==> src/rtl/uart_pkg.sv <==
// Shared UART definitions: parity modes and frame-sequencer states,
// common to the transmitter and the matching receiver.
package uart_pkg;

  typedef enum logic [1:0] {
    PARITY_NONE = 2'd0,
    PARITY_ODD  = 2'd1,
    PARITY_EVEN = 2'd2
  } parity_e;

  typedef enum logic [2:0] {
    IDLE,
    START,
    DATA,
    PAR,
    STOP
  } uart_state_e;

endpackage

==> src/rtl/uart_baud_tick.sv <==
// Bit-period timer: pulses tick on the last enabled cycle of each bit period.
// restart holds the count at zero so the first period after it is full length.
module uart_baud_tick #(
  parameter int unsigned CLKS_PER_BIT = 1
) (
  input  logic CLKIN,
  input  logic RESETN,
  input  logic clock_enable,
  input  logic restart,
  output logic tick
);

  localparam int unsigned CW = (CLKS_PER_BIT > 1) ? $clog2(CLKS_PER_BIT) : 1;
  localparam logic [CW-1:0] LAST = CW'(CLKS_PER_BIT - 1);

  logic [CW-1:0] cnt;

  assign tick = clock_enable && !restart && (cnt == LAST);

  always_ff @(posedge CLKIN or negedge RESETN) begin
    if (!RESETN) begin
      cnt <= '0;
    end else if (clock_enable) begin
      if (restart || tick) cnt <= '0;
      else                 cnt <= cnt + CW'(1);
    end
  end

endmodule

==> src/rtl/uart_tx_param.sv <==
// Parameterised UART transmitter with a one-entry holding register so
// back-to-back words go out with no idle gap between frames.
module uart_tx_param
  import uart_pkg::*;
#(
  parameter int unsigned DATA_BITS    = 8,
  parameter parity_e     PARITY       = PARITY_NONE,
  parameter int unsigned STOP_BITS    = 1,
  parameter int unsigned CLKS_PER_BIT = 1
) (
  input  logic                 CLKIN,
  input  logic                 RESETN,
  input  logic                 clock_enable,
  input  logic [DATA_BITS-1:0] data,
  input  logic                 valid,
  output logic                 ready,
  output logic                 tx,
  output logic                 busy
);

  localparam int unsigned     BW        = $clog2(DATA_BITS);
  localparam logic [BW-1:0]   LAST_BIT  = BW'(DATA_BITS - 1);
  localparam logic            LAST_STOP = (STOP_BITS == 2);

  uart_state_e          state, state_n;
  logic [DATA_BITS-1:0] shreg, shreg_n, hold, hold_n;
  logic [BW-1:0]        bit_cnt, bit_n;
  logic                 stop_cnt, stop_n;
  logic                 par_q, par_n;
  logic                 ready_n, tx_n;
  logic                 tick, accept, restart, consumed;

  function automatic logic parity_of(input logic [DATA_BITS-1:0] w);
    return (^w) ^ (PARITY == PARITY_ODD);
  endfunction

  assign accept  = valid && ready && clock_enable;
  assign restart = (state == IDLE);
  assign busy    = (state != IDLE);

  uart_baud_tick #(
    .CLKS_PER_BIT(CLKS_PER_BIT)
  ) u_baud (
    .CLKIN       (CLKIN),
    .RESETN      (RESETN),
    .clock_enable(clock_enable),
    .restart     (restart),
    .tick        (tick)
  );

  always_comb begin
    state_n  = state;
    shreg_n  = shreg;
    hold_n   = hold;
    bit_n    = bit_cnt;
    stop_n   = stop_cnt;
    par_n    = par_q;
    ready_n  = ready;
    consumed = 1'b0;
    tx_n     = 1'b1;
    case (state)
      IDLE: if (accept) begin
        shreg_n  = data;
        par_n    = parity_of(data);
        state_n  = START;
        consumed = 1'b1;
      end
      START: if (tick) begin
        state_n = DATA;
        bit_n   = '0;
      end
      DATA: if (tick) begin
        if (bit_cnt == LAST_BIT) begin
          state_n = (PARITY == PARITY_NONE) ? STOP : PAR;
          stop_n  = 1'b0;
        end else begin
          bit_n   = bit_cnt + BW'(1);
          shreg_n = shreg >> 1;
        end
      end
      PAR: if (tick) begin
        state_n = STOP;
        stop_n  = 1'b0;
      end
      STOP: if (tick) begin
        if (stop_cnt == LAST_STOP) begin
          // Held word wins; otherwise a word offered on this very edge starts directly.
          if (!ready) begin
            shreg_n = hold;
            par_n   = parity_of(hold);
            ready_n = 1'b1;
            state_n = START;
          end else if (accept) begin
            shreg_n  = data;
            par_n    = parity_of(data);
            state_n  = START;
            consumed = 1'b1;
          end else begin
            state_n = IDLE;
          end
        end else begin
          stop_n = 1'b1;
        end
      end
      default: state_n = IDLE;
    endcase
    if (accept && !consumed) begin
      hold_n  = data;
      ready_n = 1'b0;
    end
    // tx is registered from the next-state view so each bit appears on the edge that enters it.
    case (state_n)
      START:   tx_n = 1'b0;
      DATA:    tx_n = shreg_n[0];
      PAR:     tx_n = par_n;
      default: tx_n = 1'b1;
    endcase
  end

  always_ff @(posedge CLKIN or negedge RESETN) begin
    if (!RESETN) begin
      state    <= IDLE;
      shreg    <= '0;
      hold     <= '0;
      bit_cnt  <= '0;
      stop_cnt <= 1'b0;
      par_q    <= 1'b0;
      ready    <= 1'b1;
      tx       <= 1'b1;
    end else if (clock_enable) begin
      state    <= state_n;
      shreg    <= shreg_n;
      hold     <= hold_n;
      bit_cnt  <= bit_n;
      stop_cnt <= stop_n;
      par_q    <= par_n;
      ready    <= ready_n;
      tx       <= tx_n;
    end
  end

endmodule

==> config.mk <==
export PLATFORM = asap7
export DESIGN_NAME = uart_tx_param
export DESIGN_NICKNAME = d
export VERILOG_FILES = /design/src/rtl/uart_pkg.sv /design/src/rtl/uart_baud_tick.sv /design/src/rtl/uart_tx_param.sv
export SDC_FILE = /design/constraint.sdc
export NUM_CORES = 1
export LEC_CHECK = 0
export ABC_AREA = 1
export BUFFER_PORTS_ARGS = -buffer_cell BUFx2_ASAP7_75t_R
export CAP_MARGIN = 0
export CORE_MARGIN = 1
export CORE_UTILIZATION = 60
export CORNER = BC
export CTS_BUF_LIST = BUFx4_ASAP7_75t_R BUFx8_ASAP7_75t_R
export CTS_CLUSTER_DIAMETER = 25
export CTS_CLUSTER_SIZE = 25
export DETAILED_ROUTE_END_ITERATION = 8
export PLACE_DENSITY = 0.81
export SYNTH_ARGS = -nofsm -noshare
export SYNTH_HDL_FRONTEND = slang
export SYNTH_SLANG_ARGS = --single-unit
==> constraint.sdc <==
# times in ps, capacitances in fF
create_clock -name CLKIN -period 460 [get_ports CLKIN]
set_input_delay 46 -clock CLKIN [delete_from_list [all_inputs] [get_ports CLKIN]]
set_output_delay 46 -clock CLKIN [all_outputs]
set_load 5 [all_outputs]
==> reports/qor.yml, run 1 <==
status: "complete, no violations"
synth-adder-area-share: 0
wire_per_inst_um: 1.625
dp.cells: 268
clock-root-buffer: "BUFx4"
grt-ovfl-total: 0
worstPathMaxFanout: 14
rr_startpoint: "ready"
synthCells: 188
synth_comb_area_leader: "compound AO/OA/AOI/OAI gates"
synthTopCellsByCount: "DFFASRHQNx1 (26), INVx1 (20), NAND2x1 (19), NOR2x1 (18), AO21x1 (14)"
n_fill_cell: 228
grt_pass1_wl_um: 756
syn2layout_area_growth_pct: 11.69
vias: 1721
ys.flop_type: "DFFASRHQNx1"
startpoint: "ready"
arrival_ps: 271
synth_simple_gate_area_share: 0.2331
skew_ps: 2.912
stdcell_count: 272
clock-sinks: 26
rsz0062_at_grt: "no"
synth_area_leader_cell: "DFFASRHQNx1"
die_x_um: 8.655
reg2reg_to: "tx"
async_flop_share: 1.000
crit_end: "tx"
finalCritPeriodShare: 0.5272
synth_area_leaders: "DFFASRHQNx1 (37%), NAND2x1 (6.3%), XOR2x2 (6.0%)"
cts-htree-levels: 1
synth-seq-cells: 26
gp_congestion: 0.5278
grt_pass1_vias: 1627
final_nets: 237
wl_m2_um: 167
drt.antenna.violating_nets: 0
routed_wl_um: 442
setup_tns_ps: 0
ys_seq_area_frac: 0.3708
via_per_inst: 6.327
critical_path.top_delay_family: "compound AO/OA/AOI/OAI gates"
r2r_cells: 7
hold_viol: 0
ir_drop_uv: 3276
cts_tree: "built"
drive_above_1_share: 0.2946
p_leak_uw: 0.01525
setup_violations: 0
cts_buffers: 3
post_cts.repair.setup_buffers: 0
clk_latency_ps: 41
slew_violations: 0
path_clk_slew_ps: 22
cpPeakStageDelay_ps: 53
worstSetupPathDepth: 7
ctsHoldBuffers: 0
power.density_nw_per_um2: 19540
die_h_um: 8.655
cpMaxStageDelayCell: "DFFASRHQNx1"
io_buffers: 14
worstSetupPathType: "flip-flop to flip-flop"
relSlewSlack: 0.7324
clock.fmax_mhz: 4123
die-area_um2: 74.91
row_count: 24
synth_compound_area_frac: 0.2468
path_buf_inv: 2
startpoint_type: "flip-flop"
start_util: 0.6226
min_path_type: "input port to async pin"
path_cells: "INVx2 > NAND3x1 > INVx2 > AO32x1 > OAI21x1 > OAI21x1 > AOI21x1"
worst_slew_pin_slew_ps: 85.65
post-route-drc-count: 0
routed-wl-m4_um: 40
ys.warnings.count: 1
rrSetupSlack_ps: 217
synth_area_um2: 26.58
crit_required_ps: 488
synth.distinct_cells: 27
clockBufferDepth: 2
max_cap_violations: 0
synth_top_area_frac: 0.3708
period_needed_ps: 242.5
dr.pass1.iters: 3
synth.most_common_cell: "DFFASRHQNx1"
cts_resized: 0
core_region_area_um2: 42.69
syn_area_per_cell_um2: 0.1414
drtIter0Drc: 43
cp-end-kind: "flip-flop"
synth_xor_area_frac: 0.07844
n_antenna_cell: 0
route.m3.wl_um: 223
globalRouteTotalUtil: 0.07742
dpl.hpwl_um: 356.1
io_pins: 15
grt_max_degree: 27
-- per-stage QoR --
stage	worst slack [ps]	area, um2	total power, uW	util	hold slack [ps]
detailed placement	222.9	29.31	538.0	0.6865	40.14
CTS	220.2	29.68	580.8	0.6954	15.70
finish	217.5	29.68	580.0	0.6954	14.46
global route	213.3	29.68	599.9	0.6954	16.11
global placement	225.2	29.31	529.8	0.6865	39.58
floorplan	265.5	27.67	512.0	-	20.21
-- metal layers --
metal,up-vias,track usage,share of wire
M7,-,0,0
M2,938,0.1877,0.38
M1,665,-,-
M6,0,0,0
M4,12,0.01579,0.090
M5,0,0.01995,0.023
M3,106,0.1531,0.50
-- placed cells by master, fill, tap and decap left out, types with 6 or more instances in the layout --
cell	synthesis	routed
AOI21x1	6	6
XOR2x2	10	10
AOI221x1	6	6
AO21x1	14	14
TIEHIx1	1	26
DFFASRHQNx1	26	26
OAI21x1	7	7
NOR2x1	18	18
BUFx2	4	14
OA21x2	12	12
INVx1	20	20
NAND2x1	19	19
AOI22x1	7	7
AND2x2	12	12
-- worst register-to-register path, stage by stage, from the launching register on --
cell and delay, ps:
DFFASRHQNx1 53, INVx2 30, NAND3x1 41, INVx2 33, AO32x1 35, OAI21x1 16
OAI21x1 13, AOI21x1 10
-- power by group --
group          internal (uW)  switching, uW
Clock                   17.0           26.9
Sequential               141           38.8
Combinational            161            195
-- cell families (layout without fill, tap and decap cells) --
logic type / count (synthesis) / after routing
AO/OA/AOI/OAI: 55 / 55
other: 1 / 26
AND/OR/NAND/NOR: 63 / 63
buffers and inverters: 30 / 41
flip-flops: 26 / 26
XOR/XNOR: 13 / 13
-- worst min path at each step --
stage	startpoint	end	slack [ps]	cells after the start
floorplan	RESETN	ready	20	0
global placement	bit_cnt[1]	bit_cnt[1]	40	1
detailed placement	shreg[4]	shreg[4]	40	1
CTS	RESETN	bit_cnt[1]	16	1
global route	RESETN	bit_cnt[1]	16	1
finish	RESETN	bit_cnt[0]	14	1
-- sequential cells by signal (all words and copies together), names as in the netlist --
| register | flops |
|---|---|
| par_q | 1 |
| bit_cnt | 3 |
| shreg | 8 |
| state | 3 |
| tx | 1 |
| u_baud.cnt | 1 |
| hold | 8 |
| ready | 1 |
-- cell type report --
type	instances	area, um2	area share
clock buffers	3	0.3062	0.01031
clock inverters	1	0.07290	0.002456
inverters	23	1.050	0.03536
multi-input cells	131	14.84	0.5000
flip-flops and latches	26	9.856	0.3320
well taps	48	1.400	0.04715
tie cells	26	1.137	0.03831
repair buffers	14	1.021	0.03438
Note: power is estimated with default switching activity, not from simulation.
==> run 2: changes to the inputs <==
- CORE_UTILIZATION: 60 -> 56
- PLACE_DENSITY: 0.81 -> 0.8
- clock period: 460 -> 200 ps (I/O delays scaled with it)
==> reports/qor.yml, run 2 (synthesis results as in run 1) <==
setup_violations: 0
hold_ws_ps: 0.9069
drive_above_1_share: 0.3655
final_nets: 263
p_sw_uw: 613.2
startpoint_type: "flip-flop"
placed_cell_area_um2: 30.41
grt_pass1_vias: 1796
min-delay-start: "clock_enable"
dp.cells: 282
hold_viol: 0
drtIter0Drc: 1
wire_per_inst_um: 1.562
worst_slew_pin_slew_ps: 86.32
status: "complete, no violations"
routed_wl_um: 467
core_region_area_um2: 46.29
syn2layout_area_growth_pct: 19.75
clock-sinks: 26
dr.pass1.iters: 2
n_antenna_cell: 0
grt-ovfl-total: 0
setup_tns_ps: 0
worstSetupPathType: "flip-flop to primary output"
design_area_um2: 31.83
period_needed_ps: 195.4
clock.fmax_mhz: 5119
skew_ps: 2.209
ir_drop_uv: 8520
hold_end: "u_baud.cnt"
mostFrequentLayoutCells: "DFFASRHQNx1 (26), TIEHIx1 (26), BUFx2 (23)"
rsz0062_at_grt: "yes"
die_x_um: 8.889
power_frac_comb: 0.645
gp_congestion: 0.5128
row_count: 25
min_path_type: "input port to flip-flop"
start_util: 0.5742
grt_pass1_wl_um: 755
p_seq_frac: 0.290
dpl.hpwl_um: 366.7
io_pins: 15
fin_util: 0.6876
r2r_cells: 7
path_clk_slew_ps: 20
relSlewSlack: 0.7303
cts_tree: "built"
worstPathMaxFanout: 6
slew_violations: 0
power.density_nw_per_um2: 44320
finalCritPeriodShare: 0.9768
regArea_um2: 9.856
crit_required_ps: 180
min_path_cells: 3
startpoint: "state[1]"
via_per_inst: 6.151
n_fill_cell: 264
clockBufferDepth: 2
p_leak_uw: 0.01714
reg2reg_to: "shreg[5]"
power_frac_clock: 0.066
vias: 1839
clock-root-buffer: "BUFx4"
die_h_um: 8.889
cts-htree-levels: 1
switching_share: 0.4346
top_regs: "hold x8, shreg x8"
rrSetupSlack_ps: 6
arrival_ps: 175
stdcell_count: 299
max_cap_violations: 0
drt.antenna.violating_nets: 0
cp-end-kind: "primary output"
multi_input_area_um2: 14.94
grt_max_degree: 27
post-route-drc-count: 0
cts_buffers: 3
rr_startpoint: "state[1]"
die-area_um2: 79.01
globalRouteTotalUtil: 0.07501
power.internal_uw: 797.6
clk_latency_ps: 40
io_buffers: 14
run 2: how the worst max path moves through the flow:
stage | endpoint | slack (ps)
2_1_floorplan | shreg[3] | 6
3_3_place_gp | shreg[5] | 9
3_5_place_dp | shreg[3] | 4
4_1_cts | shreg[3] | 0.4
5_1_grt | busy | -0.8
6_report | busy | 5
run 2: power groups by stage:
stage | Sequential (uW) | Clock (uW) | Combinational (uW)
after floorplan | 406 | 0 | 771
after global placement | 414 | 0 | 857
after detailed placement | 416 | 0 | 869
after CTS | 410 | 94.0 | 875
after global routing | 413 | 98.2 | 946
final | 409 | 92.8 | 909
run 2: stage by stage:
step,worst slack (ps),power [uW]
6_report,4.635,1411
5_1_grt,-0.7927,1457
4_1_cts,0.4305,1379
3_5_place_dp,4.205,1285
3_3_place_gp,9.148,1271
2_1_floorplan,5.519,1178
run 2: metal layers:
metal	wire [um]	global-route usage
M7	0	0
M6	0	0
M5	10	0.01717
M4	39	0.01638
M3	244	0.1547
M2	173	0.1750
run 2: final cells by class:
type	count	area share
Clock buffer	3	0.009620
Inverter	23	0.03298
Multi-Input combinational cell	132	0.4695
Sequential cell	26	0.3097
Tap cell	50	0.04581
Tie cell	26	0.03573
Timing Repair Buffer	39	0.09666
run 2: timing repair:
item / 4_1_cts / 5_1_grt
hold buffers: 9 / 0
hold endpoints to repair: 33 / 0
gates resized for setup: 0 / 1
setup endpoints to repair: 0 / 8
setup buffers: 0 / 4
run 2: worst max-delay path, stage by stage, from the launching register on:
cell	delay, ps
DFFASRHQNx1	57
AND3x2	29
BUFx3	18
INVx1	9
BUFx2	20
==> run 3: changes to the inputs <==
- SETUP_SLACK_MARGIN: unset -> 50.0
==> reports/qor.yml, run 3 (synthesis results as in run 1) <==
power_frac_clock: 0.068
max_cap_violations: 0
p_leak_uw: 0.02278
rr_startpoint: "state[2]"
final_common_cell: "BUFx3"
n_fill_cell: 183
use_m3: 0.2053
slew_violations: 0
die-area_um2: 79.01
cts-htree-levels: 1
ir_drop_uv: 9576
via_per_inst: 6.496
hold_viol: 0
dp.cells: 279
grt_util_m2: 0.1982
worstPathMaxFanout: 6
cts_buffers: 3
cp-end-kind: "flip-flop"
final_nets: 302
switching_share: 0.4141
power.internal_uw: 1024
wl_m2_um: 206
wire_per_inst_um: 1.820
skew_ps: 2.753
vias: 2202
cts_tree: "built"
r2r_cells: 8
core_region_area_um2: 46.29
die_x_um: 8.889
p_seq_frac: 0.227
die_h_um: 8.889
startpoint: "state[2]"
gp_congestion: 0.4938
busiest_layer: "M3"
post-route-drc-count: 0
top_regs: "hold x8, shreg x8"
rrSetupSlack_ps: 9
drt.antenna.violating_nets: 0
grt_pass1_vias: 1931
m4_usage: 0.01744
grt_max_degree: 27
clk_latency_ps: 41
dpl.hpwl_um: 339.7
period_needed_ps: 191.2
routed_wl_um: 617
relSlewSlack: 0.7154
worstSetupPathType: "flip-flop to flip-flop"
row_count: 25
setup_violations: 0
n_antenna_cell: 0
path_clk_slew_ps: 21
grt-ovfl-total: 0
reg2reg_to: "shreg[6]"
stdcell_count: 339
status: "complete, no violations"
min_path_type: "input port to async pin"
clock-root-buffer: "BUFx4"
crit_end: "shreg[6]"
finalCritPeriodShare: 0.9558
setup_tns_ps: 0
clock.fmax_mhz: 5231
route.m3.wl_um: 330
power.density_nw_per_um2: 47250
syn2layout_area_growth_pct: 39.11
mostFrequentLayoutCells: "BUFx3 (44), DFFASRHQNx1 (26), TIEHIx1 (26)"
drtIter0Drc: 13
rsz0062_at_grt: "yes"
start_util: 0.5742
arrival_ps: 219
clock-sinks: 26
io_buffers: 14
io_pins: 15
worst_slew_pin_slew_ps: 91.08
crit_required_ps: 228
clockBufferDepth: 2
p_sw_uw: 723.3
grt_pass1_wl_um: 915
startpoint_type: "flip-flop"
globalRouteTotalUtil: 0.09211
drive_above_1_share: 0.4879
dr.pass1.iters: 2
routed-wl-m4_um: 64
power_frac_comb: 0.705
## run 3: per-stage QoR
step / setup slack [ps] / power, uW / utilization / hold slack [ps] / area, um2
after global routing: 2.855 / 1787 / 0.7987 / 2.363 / 36.97
after CTS: 12.80 / 1591 / 0.7581 / 2.618 / 35.09
after global placement: 5.686 / 1274 / 0.6551 / 36.11 / 30.33
after detailed placement: 3.574 / 1279 / 0.6551 / 36.56 / 30.33
final: 8.835 / 1747 / 0.7987 / 0.7086 / 36.97
after floorplan: 9.501 / 1188 / - / -5.792 / 27.95
## run 3: timing repair
item / in CTS / in global routing
gates resized for setup: 18 / 10
setup endpoints to repair: 26 / 26
setup buffers: 31 / 14
endpoints found under the hold margin: 33 / 0
hold buffers: 9 / 0
pin swaps: 15 / 21
cloned: 2 / 0
## run 3: critical path: stages (launching register included)
cell         delay, ps
DFFASRHQNx1         52
INVx2               14
NOR2x1              11
AND2x2              20
NAND2x2             15
NAND2x2             12
NAND2x2             19
AOI221x1            18
AOI22x1             14
## run 3: routing by layer
metal  part of all wire  up-vias
M7                    0        -
M6                    0        0
M5                0.026        0
M4                 0.10       20
M3                 0.53      162
M2                 0.33     1224
M1                    -      796
## run 3: layout make-up
type                       instances  area, um2  area share
multi-input combinational        133      15.80      0.4274
sequential                        26      9.856      0.2666
timing repair buffer              77      7.100      0.1920
tap                               50      1.458     0.03943
inverter                          23      1.137     0.03076
tie                               26      1.137     0.03076
clock buffer                       4     0.4811     0.01301
## run 3: power by group through the flow
stage	registers, uW	logic, uW	clock network [uW]
after floorplan	407	781	0
after global placement	415	859	0
after detailed placement	416	863	0
after CTS	391	1080	119
after global routing	400	1260	124
final	396	1230	119
## run 3: worst min path at each step
stage	start	endpoint	slack, ps
6_report	RESETN	bit_cnt[1]	0.7
2_1_floorplan	RESETN	ready	-6
5_1_grt	RESETN	shreg[4]	2
3_3_place_gp	RESETN	shreg[6]	36
3_5_place_dp	RESETN	shreg[4]	37
4_1_cts	clock_enable	u_baud.cnt	3
